<file path="config.mk">
export PLATFORM = asap7
export DESIGN_NAME = move_grid
export DESIGN_NICKNAME = d
export VERILOG_FILES = /design/src/rtl/move_grid.sv
export SDC_FILE = /design/constraint.sdc
export NUM_CORES = 1
export LEC_CHECK = 0
export BUFFER_PORTS_ARGS = -buffer_cell BUFx2_ASAP7_75t_R
export CAP_MARGIN = 20
export CELL_PAD_IN_SITES_DETAIL_PLACEMENT = 1
export CELL_PAD_IN_SITES_GLOBAL_PLACEMENT = 2
export CORE_ASPECT_RATIO = 1.75
export CORE_MARGIN = 2.5
export CORE_UTILIZATION = 42
export CORNER = WC
export DETAILED_ROUTE_END_ITERATION = 10
export PLACE_DENSITY = 0.78
export SYNTH_ARGS = -nofsm -noshare
export SYNTH_HDL_FRONTEND = slang
export SYNTH_SLANG_ARGS = --single-unit
</file>
<file path="constraint.sdc">
# times in ps, capacitances in fF
create_clock -name clock -period 560 [get_ports clock]
set_input_delay 112 -clock clock [delete_from_list [all_inputs] [get_ports clock]]
set_output_delay 112 -clock clock [all_outputs]
set_load 1 [all_outputs]
</file>
<file path="src/rtl/move_grid.sv">
// Cursor position block: turns debounced up/down/left/right levels into an
// (x, y) grid position with a single step on press, hold-to-repeat, wrap or
// clamp at the edges, and moved/blocked status pulses.
//
// Ports:
//   clock              system clock, all state changes on posedge
//   reset              asynchronous active-low reset
//   up/down/left/right button levels, synchronous to clock
//   x, y               current column / row (registered)
//   moved              one-cycle pulse: x or y changed on the last edge
//   blocked            one-cycle pulse: a step hit a clamp edge (WRAP=0 only)
module move_grid #(
   parameter int unsigned X_WIDTH       = 2,
   parameter int unsigned Y_WIDTH       = 2,
   parameter int unsigned X_MAX         = 3,
   parameter int unsigned Y_MAX         = 3,
   parameter int unsigned X_INIT        = 0,
   parameter int unsigned Y_INIT        = 0,
   parameter bit          WRAP          = 1'b1,
   parameter int unsigned REPEAT_DELAY  = 4,
   parameter int unsigned REPEAT_PERIOD = 2,
   parameter int unsigned CNT_WIDTH     = 16
) (
   input  logic               clock,
   input  logic               reset,
   input  logic               up,
   input  logic               down,
   input  logic               left,
   input  logic               right,
   output logic [X_WIDTH-1:0] x,
   output logic [Y_WIDTH-1:0] y,
   output logic               moved,
   output logic               blocked
);

   localparam logic [X_WIDTH-1:0]   X_LAST     = X_WIDTH'(X_MAX);
   localparam logic [Y_WIDTH-1:0]   Y_LAST     = Y_WIDTH'(Y_MAX);
   localparam logic [CNT_WIDTH-1:0] DELAY_LAST = CNT_WIDTH'(REPEAT_DELAY - 1);
   localparam logic [CNT_WIDTH-1:0] PER_LAST   = CNT_WIDTH'(REPEAT_PERIOD - 1);

   typedef enum logic [1:0] {S_IDLE, S_DELAY, S_REPEAT} state_t;

   state_t               state, state_n;
   logic [CNT_WIDTH-1:0] cnt, cnt_n;
   logic [3:0]           prev_dir;

   logic                 x_inc_c, x_dec_c, y_inc_c, y_dec_c;
   logic [3:0]           dir_c;
   logic                 active_c, step_c;
   logic [X_WIDTH-1:0]   x_step_c;
   logic [Y_WIDTH-1:0]   y_step_c;
   logic                 x_blk_c, y_blk_c;

   // Opposite buttons cancel per axis; {inc,dec} pairs uniquely encode {dx,dy}
   assign x_inc_c  = right & ~left;
   assign x_dec_c  = left & ~right;
   assign y_inc_c  = down & ~up;
   assign y_dec_c  = up & ~down;
   assign dir_c    = {x_inc_c, x_dec_c, y_inc_c, y_dec_c};
   assign active_c = |dir_c;

   // Press / hold-to-repeat sequencing
   always_comb begin
      state_n = state;
      cnt_n   = cnt;
      step_c  = 1'b0;
      unique case (state)
         S_IDLE: begin
            if (active_c) begin
               step_c  = 1'b1;
               cnt_n   = '0;
               state_n = S_DELAY;
            end
         end
         S_DELAY: begin
            if (!active_c) begin
               cnt_n   = '0;
               state_n = S_IDLE;
            end else if (dir_c != prev_dir) begin
               step_c = 1'b1;
               cnt_n  = '0;
            end else if (cnt == DELAY_LAST) begin
               step_c  = 1'b1;
               cnt_n   = '0;
               state_n = S_REPEAT;
            end else begin
               cnt_n = cnt + CNT_WIDTH'(1);
            end
         end
         S_REPEAT: begin
            if (!active_c) begin
               cnt_n   = '0;
               state_n = S_IDLE;
            end else if (dir_c != prev_dir) begin
               // A changed vector restarts the initial delay
               step_c  = 1'b1;
               cnt_n   = '0;
               state_n = S_DELAY;
            end else if (cnt == PER_LAST) begin
               step_c = 1'b1;
               cnt_n  = '0;
            end else begin
               cnt_n = cnt + CNT_WIDTH'(1);
            end
         end
         default: begin
            cnt_n   = '0;
            state_n = S_IDLE;
         end
      endcase
   end

   // Per-axis target position with wrap or clamp at the edges
   always_comb begin
      x_step_c = x;
      y_step_c = y;
      x_blk_c  = 1'b0;
      y_blk_c  = 1'b0;
      if (x_inc_c) begin
         if (x == X_LAST) begin
            if (WRAP) x_step_c = '0;
            else      x_blk_c  = 1'b1;
         end else begin
            x_step_c = x + X_WIDTH'(1);
         end
      end else if (x_dec_c) begin
         if (x == '0) begin
            if (WRAP) x_step_c = X_LAST;
            else      x_blk_c  = 1'b1;
         end else begin
            x_step_c = x - X_WIDTH'(1);
         end
      end
      if (y_inc_c) begin
         if (y == Y_LAST) begin
            if (WRAP) y_step_c = '0;
            else      y_blk_c  = 1'b1;
         end else begin
            y_step_c = y + Y_WIDTH'(1);
         end
      end else if (y_dec_c) begin
         if (y == '0) begin
            if (WRAP) y_step_c = Y_LAST;
            else      y_blk_c  = 1'b1;
         end else begin
            y_step_c = y - Y_WIDTH'(1);
         end
      end
   end

   // State, position and status registers
   always_ff @(posedge clock or negedge reset) begin
      if (!reset) begin
         state    <= S_IDLE;
         cnt      <= '0;
         prev_dir <= '0;
         x        <= X_WIDTH'(X_INIT);
         y        <= Y_WIDTH'(Y_INIT);
         moved    <= 1'b0;
         blocked  <= 1'b0;
      end else begin
         state    <= state_n;
         cnt      <= cnt_n;
         prev_dir <= dir_c;
         moved    <= step_c && ((x_step_c != x) || (y_step_c != y));
         blocked  <= step_c && (x_blk_c || y_blk_c);
         if (step_c) begin
            x <= x_step_c;
            y <= y_step_c;
         end
      end
   end

endmodule
</file>
==> results of run 1 <==
==> registers in the layout, summed over array words and instances, names as in the netlist <==
name / cells
x: 2
y: 2
moved: 1
cnt: 16
prev_dir: 4
state: 2
==> per-layer routing <==
| layer | routed length, um | global-route usage | share of wire | vias up |
|---|---|---|---|---|
| M5 | 11 | 0.0113 | 0.025 | 0 |
| M2 | 142 | 0.0559 | 0.32 | 828 |
| M3 | 281 | 0.0892 | 0.63 | 36 |
| M7 | 0 | 0 | 0 | - |
| M6 | 0 | 0 | 0 | 0 |
| M4 | 13 | 0.00642 | 0.029 | 11 |
| M1 | - | - | - | 593 |
==> power by group through the flow <==
stage / clock network, mW / registers (mW) / logic (mW)
after global placement: 0 / 0.0412 / 0.0307
after CTS: 0.0192 / 0.0404 / 0.0314
after detailed placement: 0 / 0.0414 / 0.0312
after floorplan: 0 / 0.0406 / 0.0241
after global routing: 0.0200 / 0.0407 / 0.0327
final: 0.0188 / 0.0403 / 0.0310
==> area by class of cell <==
cell class	instances	area (um2)	share of cell area
Sequential cell	27	10.2	0.369
Inverter	18	0.787	0.0284
Tie cell	28	1.22	0.0442
Clock buffer	4	0.292	0.0105
Multi-Input combinational cell	102	11.5	0.416
Timing Repair Buffer	22	1.60	0.0579
Tap cell	70	2.04	0.0737
==> cell usage in the layout, fill, tap and decap left out <==
cell and count:
AND2x2 10, AND3x4 9, OAI21x1 3, AO33x2 1, AOI211x1 1, XOR2x2 3
AND4x1 6, OR5x1 3, INVx1 18, OA22x2 1, NOR2x1 1, OR4x1 3
NAND2x1 12, XNOR2x2 6, AOI21x1 4, OR2x2 6, OR3x1 8, AND3x1 5
OA211x2 6, AND5x1 1, AO21x1 12, TIELOx1 1, AND2x4 1, DFFASRHQNx1 27
TIEHIx1 27, BUFx2 26
==> cell families after synthesis <==
kind of cell	share of synthesized area
flip-flops	0.437
AND/OR/NAND/NOR	0.301
AO/OA/AOI/OAI	0.130
other	0.00374
XOR/XNOR	0.0617
buffers and inverters	0.0667
==> path summary, 6_finish.rpt <==
path | from | endpoint | slack (ps) | cells after the start
min in group clock | up | prev_dir[0] | 93 | 3
max in group asynchronous | reset | cnt[12] | 460 | 1
setup reg to reg | cnt[4] | cnt[15] | 31 | 6
hold / removal | reset | state[0] | 55 | 1
setup / recovery | cnt[4] | cnt[15] | 31 | 6
hold reg to reg | cnt[7] | cnt[7] | 115 | 2
==> key figures, run 1 <==
CTS
  • Worst-path clk slew: around 69 ps
  • Worst skew pair latency: 76 ps
  • Cts-stage hold buffer count: 0
  • CTS tree: done
  • Post-cts sizing count: 0
  • Postcts setup bufs: 0
  • Num CTS Buffers: 3
  • Clock Tree Root: BUFx2
  • CTS max path bufs: 2
  • Clock Sinks: 27
  • H-tree depth: 1

Logic synthesis
  • Synth cell types: 28
  • Mapped Area: 23.4 um2
  • Largest area contributor in the synthesized netlist: DFFASRHQNx1
  • Share of the synthesized area in the top cell type: 0.437
  • Ys async rst share: 1.00
  • Ys flop type: DFFASRHQNx1
  • Most numerous cell in the Yosys netlist: DFFASRHQNx1
  • Seq cells post-synth: 27
  • Syn Inst Count: 156
  • Avg Synthesized Cell Area: approximately 0.15 um2
  • Seq/Total Area, Yosys: 0.437
  • Commonest cells post-synth: DFFASRHQNx1, INVx1, AO21x1, NAND2x1, AND2x2
  • Top cells by area, synth: DFFASRHQNx1, AND3x4, AO21x1
  • Yosys Warn Count: 1

Setup path
  • Crit end category: register
  • Most common cell on crit path: OR5x1
  • Crit Path Class: reg2reg
  • CP max stage cell: DFFASRHQNx1
  • WP data arrival: 581 ps
  • Cell Chain, Critical Path: OR5x1 -> OR5x1 -> OR4x1 -> OR3x1 -> XOR2x2 -> AND2x4
  • Startpoint Class: register
  • CP Data Required Time: about 600 ps
  • Crit-path max FO: 5
  • Family with the most delay on the worst path: simple AND/OR/NAND/NOR gates
  • CP bufs+invs: 0
  • Max incr delay on CP: 119 ps

Pwr
  • Seq pwr share: 0.448
  • Sw frac: 0.346
  • Net Switching: 31.1 uW
  • Pwr/cell area: roughly 3200 nW/um2
  • Tot Pwr: 90.0 uW
  • Int Pwr: about 59 uW
  • LEAKAGE: approximately 280 nW
  • Max IR drop VDD: approximately 1.9 mV
  • Clock share of power: 0.208
  • Combinational Power Share: 0.344

Layout
  • Layout area overhead: 18.4%
  • Final Util: 0.527
  • Share of layout cells above drive strength 1: 0.343
  • Non-filler cells, final: 271
  • Nets: 208
  • Ant. Diodes: 0
  • Fillers: 377
  • Final Cell Area: 27.7 um2

Die
  • FP Rows: 35
  • Die Y: 14.9 um
  • Initial Util: 0.445
  • Die Area: 158 um2
  • Chip Width: approximately 11 um
  • Io pins: 12
  • Core outline area: 52.6 um2

Global routing
  • Overall Global Routing Usage: 0.0347
  • GRT overflow: 0
  • First-pass GRT wire length: 726 um
  • Largest net degree at the start of global routing: 28
  • Vias in the first global route: 1573

Detailed routing
  • Via count: 1468
  • DR DRC count: 0
  • Initial drt markers: 27
  • Post-route ant nets: 0
  • Drt first pass iters: 2
  • Vias per inst: about 5.4
  • Routed wire length per instance: 1.65 um
  • Total wire length: 448 um

Timing
  • Final Setup Violations: 0
  • Worst-Margin Slew: roughly 180 ps
  • Clock Skew: 7.58 ps
  • Period minus WS final: 529 ps
  • Final hold slack: 55.2 ps
  • Slew Limit Fails: 0
  • RSZ-0062 raised after global routing: false
  • Fmax: 1890 MHz
  • Part of the cycle the worst path needs: 0.945
  • Setup tns final: 0 ps
  • Final Worst Setup Slack: about 31 ps
  • Final Hold Viols: 0
  • Worst slew margin: 0.427

Flow run
  • Max-cap violation count: 0

Placed design
  • Cells after DPL: 267
  • Area after DPL: approximately 27 um2
  • Port Buf Inserts: 10
  • Worst slack, placed: between 20 and 30 ps
  • Global placement routability congestion: 0.475
  • Hpwl dp: 364 um

Status
  • Status: completed

Hold path
  • Hold Crit Class: in2async
Note: power is estimated with default switching activity, not from simulation.
==> run 2, diff against run 1 <==
--- a/config.mk
+++ b/config.mk
@@ -11,10 +11,10 @@
 export CELL_PAD_IN_SITES_GLOBAL_PLACEMENT = 2
 export CORE_ASPECT_RATIO = 1.75
 export CORE_MARGIN = 2.5
-export CORE_UTILIZATION = 42
+export CORE_UTILIZATION = 40
 export CORNER = WC
 export DETAILED_ROUTE_END_ITERATION = 10
-export PLACE_DENSITY = 0.78
+export PLACE_DENSITY = 0.75
 export SYNTH_ARGS = -nofsm -noshare
 export SYNTH_HDL_FRONTEND = slang
 export SYNTH_SLANG_ARGS = --single-unit
==> key figures, run 2 (same netlist as run 1, synthesis figures left out) <==
Layout
  • Commonest cells after routing, fill and taps aside: DFFASRHQNx1, TIEHIx1, BUFx2, INVx1
  • Fillers: 393
  • Layout area overhead: 18.0%
  • Final Cell Area: 27.6 um2
  • Number of flip-flops in the largest register: 16
  • Largest Register: cnt
  • Nets: between 200 and 250
  • Top flop regs: cnt x16, prev_dir x4
  • Ant. Diodes: 0
  • Share of layout cells above drive strength 1: 0.337

Setup path
  • Startpoint Class: register
  • CP max stage cell: DFFASRHQNx1
  • CP Data Required Time: roughly 610 ps
  • Most common cell on crit path: OR5x1
  • Crit Path Class: reg2reg
  • Max incr delay on CP: 121 ps
  • Cell Chain, Critical Path: OR5x1 -> OR5x1 -> OR4x1 -> OR3x1 -> XOR2x2 -> AND2x4
  • CP bufs+invs: 0
  • Crit end category: register
  • Family with the most delay on the worst path: simple AND/OR/NAND/NOR gates
  • WP data arrival: 599 ps
  • Crit-path max FO: 5

Timing
  • Final Hold Viols: 0
  • Worst-Margin Slew: 189 ps
  • Slew Limit Fails: 0
  • Period minus WS final: between 500 and 600 ps
  • Final Worst Setup Slack: 12.7 ps
  • RSZ-0062 raised after global routing: false
  • Part of the cycle the worst path needs: 0.977
  • Final hold slack: 58.4 ps
  • Clock Skew: 8.54 ps
  • Setup tns final: 0 ps
  • Worst slew margin: 0.410
  • Fmax: 1830 MHz
  • Final Setup Violations: 0

CTS
  • Clock Tree Root: BUFx2
  • Clock Sinks: 27
  • CTS tree: done
  • H-tree depth: 1
  • Worst-path clk slew: 70 ps
  • Worst skew pair latency: 76 ps
  • Postcts setup bufs: 0
  • CTS max path bufs: 2
  • Post-cts sizing count: 0
  • Cts-stage hold buffer count: 0
  • Num CTS Buffers: 3

Detailed routing
  • Initial drt markers: 33
  • Via count: 1502
  • Routed wire length per instance: 1.71 um
  • Vias per inst: 5.54
  • Drt first pass iters: 2
  • Total wire length: 464 um
  • DR DRC count: 0
  • Post-route ant nets: 0

Global routing
  • First-pass GRT wire length: 747 um
  • GRT overflow: 0
  • Overall Global Routing Usage: 0.0359
  • Vias in the first global route: 1568
  • Largest net degree at the start of global routing: 28

Pwr
  • Max IR drop VDD: 1.70 mV
  • Tot Pwr: 89.5 uW
  • Int Pwr: 58.5 uW
  • Pwr/cell area: approximately 3200 nW/um2
  • Net Switching: 30.7 uW
  • LEAKAGE: between 200 and 300 nW
  • Sw frac: 0.344
  • Seq pwr share: 0.447
  • Clock share of power: 0.210
  • Combinational Power Share: 0.343

Flow run
  • Max-cap violation count: 0

Die
  • FP Rows: 36
  • Chip Width: 10.8 um
  • Io pins: 12
  • Die Y: 15.1 um
  • Initial Util: 0.421
  • Die Area: approximately 160 um2
  • Core outline area: 55.6 um2

Status
  • Status: completed

Placed design
  • Worst slack, placed: 26.2 ps
  • Area after DPL: between 20 and 30 um2
  • Port Buf Inserts: 10
  • Hpwl dp: around 390 um
  • Global placement routability congestion: 0.486

Hold path
  • Hold Crit Class: in2async
run 2: cell count changes in the layout (fill, tap and decap cells not counted), sizes merged:
cell	previous run	this run
BUF	26	24
run 2: power groups by stage:
stage / combinational [mW] / sequential, mW / clock, mW
2_1_floorplan: 0.0241 / 0.0406 / 0
3_3_place_gp: 0.0308 / 0.0411 / 0
3_5_place_dp: 0.0311 / 0.0411 / 0
4_1_cts: 0.0313 / 0.0401 / 0.0190
5_1_grt: 0.0327 / 0.0404 / 0.0202
6_report: 0.0306 / 0.0400 / 0.0188
run 2: per-layer routing:
layer | part of all wire | track usage | wire, um | vias up
M1 | - | - | - | 589
M2 | 0.31 | 0.0594 | 144 | 871
M3 | 0.64 | 0.0944 | 295 | 36
M4 | 0.034 | 0.00583 | 16 | 6
M5 | 0.017 | 0.00862 | 8 | 0
M6 | 0 | 0 | 0 | 0
M7 | 0 | 0 | 0 | -
run 2: stage by stage:
step / utilization / cells
global placement: 0.491 / 267
floorplan: - / 182
global route: 0.496 / 271
detailed placement: 0.491 / 267
CTS: 0.496 / 271
finish: 0.496 / 271
run 2: layout make-up:
class / instances / area (um2) / area share
tie cells: 28 / 1.22 / 0.0444
well taps: 72 / 2.10 / 0.0760
repair buffers: 20 / 1.46 / 0.0528
clock buffers: 4 / 0.292 / 0.0106
flip-flops and latches: 27 / 10.2 / 0.371
multi-input cells: 102 / 11.5 / 0.417
inverters: 18 / 0.787 / 0.0285
run 2: worst paths after layout:
path / slack, ps / startpoint / depth (start not counted) / endpoint
max: 13 / cnt[4] / 6 / cnt[15]
min: 58 / reset / 1 / moved
max reg2reg: 13 / cnt[4] / 6 / cnt[15]
min reg2reg: 116 / y[1] / 1 / y[1]
max in group asynchronous: 457 / reset / 1 / cnt[1]
min in group clock: 69 / up / 2 / prev_dir[0]
==> run 3, diff against run 2 <==
--- a/config.mk
+++ b/config.mk
@@ -15,6 +15,7 @@
 export CORNER = WC
 export DETAILED_ROUTE_END_ITERATION = 10
 export PLACE_DENSITY = 0.75
+export REMOVE_ABC_BUFFERS = 1
 export SYNTH_ARGS = -nofsm -noshare
 export SYNTH_HDL_FRONTEND = slang
 export SYNTH_SLANG_ARGS = --single-unit
==> key figures, run 3 (same netlist as run 1, synthesis figures left out) <==
Timing
  • Slew Limit Fails: 0
  • Worst-Margin Slew: between 150 and 200 ps
  • Setup tns final: 0 ps
  • RSZ-0062 raised after global routing: false
  • Final Setup Violations: 0
  • Part of the cycle the worst path needs: 0.973
  • Fmax: about 1800 MHz
  • Final hold slack: approximately 55 ps
  • Clock Skew: between 8 and 9 ps
  • Worst slew margin: 0.421
  • Final Hold Viols: 0
  • Period minus WS final: ~540 ps

Status
  • Status: completed

CTS
  • CTS tree: done
  • Num CTS Buffers: 3
  • Post-cts sizing count: 0
  • Cts-stage hold buffer count: 0
  • Worst skew pair latency: 78 ps
  • CTS max path bufs: 2
  • Postcts setup bufs: 0
  • Worst-path clk slew: 71 ps
  • H-tree depth: 1
  • Clock Sinks: 27
  • Clock Tree Root: BUFx2

Layout
  • Commonest cells after routing, fill and taps aside: DFFASRHQNx1, TIEHIx1, BUFx2, INVx1
  • Ant. Diodes: 0
  • Layout area overhead: 18.6%
  • Fillers: 386
  • Nets: between 200 and 250
  • Top flop regs: cnt x16, prev_dir x4
  • Footprint of the multi-input gates: 11.5 um2
  • Share of layout cells above drive strength 1: 0.337
  • Number of flip-flops in the largest register: 16
  • Largest Register: cnt
  • Register area: slightly above 10 um2

Hold path
  • Hold Crit Class: in2async

Detailed routing
  • Wl on M2: between 150 and 200 um
  • M3 wire len: 266 um
  • Total wire length: 448 um
  • Vias per inst: 5.45
  • Post-route ant nets: 0
  • Detail Route M4 WL: 19 um
  • Initial drt markers: 19
  • Routed wire length per instance: ~1.7 um
  • DR DRC count: 0
  • Drt first pass iters: 2
  • Via count: 1476

Die
  • Die Y: 15.1 um
  • Io pins: 12
  • Core outline area: 55.6 um2
  • Chip Width: about 11 um
  • Initial Util: 0.421
  • Die Area: ~160 um2
  • FP Rows: 36

Pwr
  • Net Switching: roughly 31 uW
  • LEAKAGE: 280 nW
  • Seq pwr share: 0.425
  • Combinational Power Share: 0.322
  • Max IR drop VDD: roughly 2.5 mV
  • Clock share of power: 0.253
  • Pwr/cell area: 3410 nW/um2
  • Int Pwr: 63.1 uW
  • Sw frac: 0.331

Setup path
  • Crit Path Class: reg2reg
  • Crit-path max FO: 5
  • CP Data Required Time: 615 ps
  • Startpoint Class: register
  • Crit end category: register
  • WP data arrival: 600 ps

Placed design
  • Port Buf Inserts: 10
  • Global placement routability congestion: around 0.48
  • Hpwl dp: 361 um

Global routing
  • First-pass GRT wire length: 713 um
  • GRT overflow: 0
  • Vias in the first global route: between 1500 and 2000
  • Overall Global Routing Usage: 0.0336
  • Largest net degree at the start of global routing: 28

Flow run
  • Max-cap violation count: 0
## run 3: changes by cell type in the layout (fill, tap and decap cells not counted)
cell    before  now
BUFx10       0    1
BUFx2       24   23
## run 3: stage by stage
step	util	setup slack [ps]	total power [mW]	instance area, um2	instances
CTS	0.499	16.3	0.0957	27.7	271
detailed placement	0.491	29.5	0.0724	27.3	267
floorplan	-	18.1	0.0622	23.8	175
global placement	0.491	33.1	0.0720	27.3	267
finish	0.499	15.2	0.0947	27.7	271
global route	0.499	5.87	0.0985	27.7	271
## run 3: routing by layer
| layer | up-vias | share of wire | GRT usage |
|---|---|---|---|
| M1 | 589 | - | - |
| M7 | - | 0 | 0 |
| M2 | 849 | 0.35 | 0.0584 |
| M3 | 32 | 0.59 | 0.0839 |
| M5 | 0 | 0.011 | 0.00887 |
| M6 | 0 | 0 | 0 |
| M4 | 6 | 0.042 | 0.00761 |
## run 3: worst max-delay path: stages, from the launching register on
cell and delay (ps):
DFFASRHQNx1 122, OR5x1 98, OR5x1 101, OR4x1 71
OR3x1 51, XOR2x2 53, AND2x4 26
## run 3: worst paths after layout
kind	start	endpoint	slack (ps)	cells past startpoint
max	cnt[4]	cnt[15]	15	6
min	reset	y[1]	55	1
max reg2reg	cnt[4]	cnt[15]	15	6
min reg2reg	cnt[7]	cnt[7]	115	2
max in group asynchronous	reset	cnt[6]	460	1
min in group clock	down	prev_dir[1]	66	2
## run 3: layout make-up
| cell class | count | area share |
|---|---|---|
| tap | 72 | 0.0757 |
| multi-input combinational | 102 | 0.415 |
| timing repair buffer | 20 | 0.0525 |
| inverter | 18 | 0.0284 |
| clock buffer | 4 | 0.0152 |
| tie | 28 | 0.0441 |
| sequential | 27 | 0.369 |
## run 3: power by group through the flow
| stage | logic, mW | clock network (mW) | registers (mW) |
|---|---|---|---|
| final | 0.0305 | 0.0239 | 0.0403 |
| after global routing | 0.0326 | 0.0252 | 0.0408 |
| after CTS | 0.0312 | 0.0242 | 0.0404 |
| after detailed placement | 0.0310 | 0 | 0.0414 |
| after global placement | 0.0307 | 0 | 0.0412 |
| after floorplan | 0.0212 | 0 | 0.0410 |
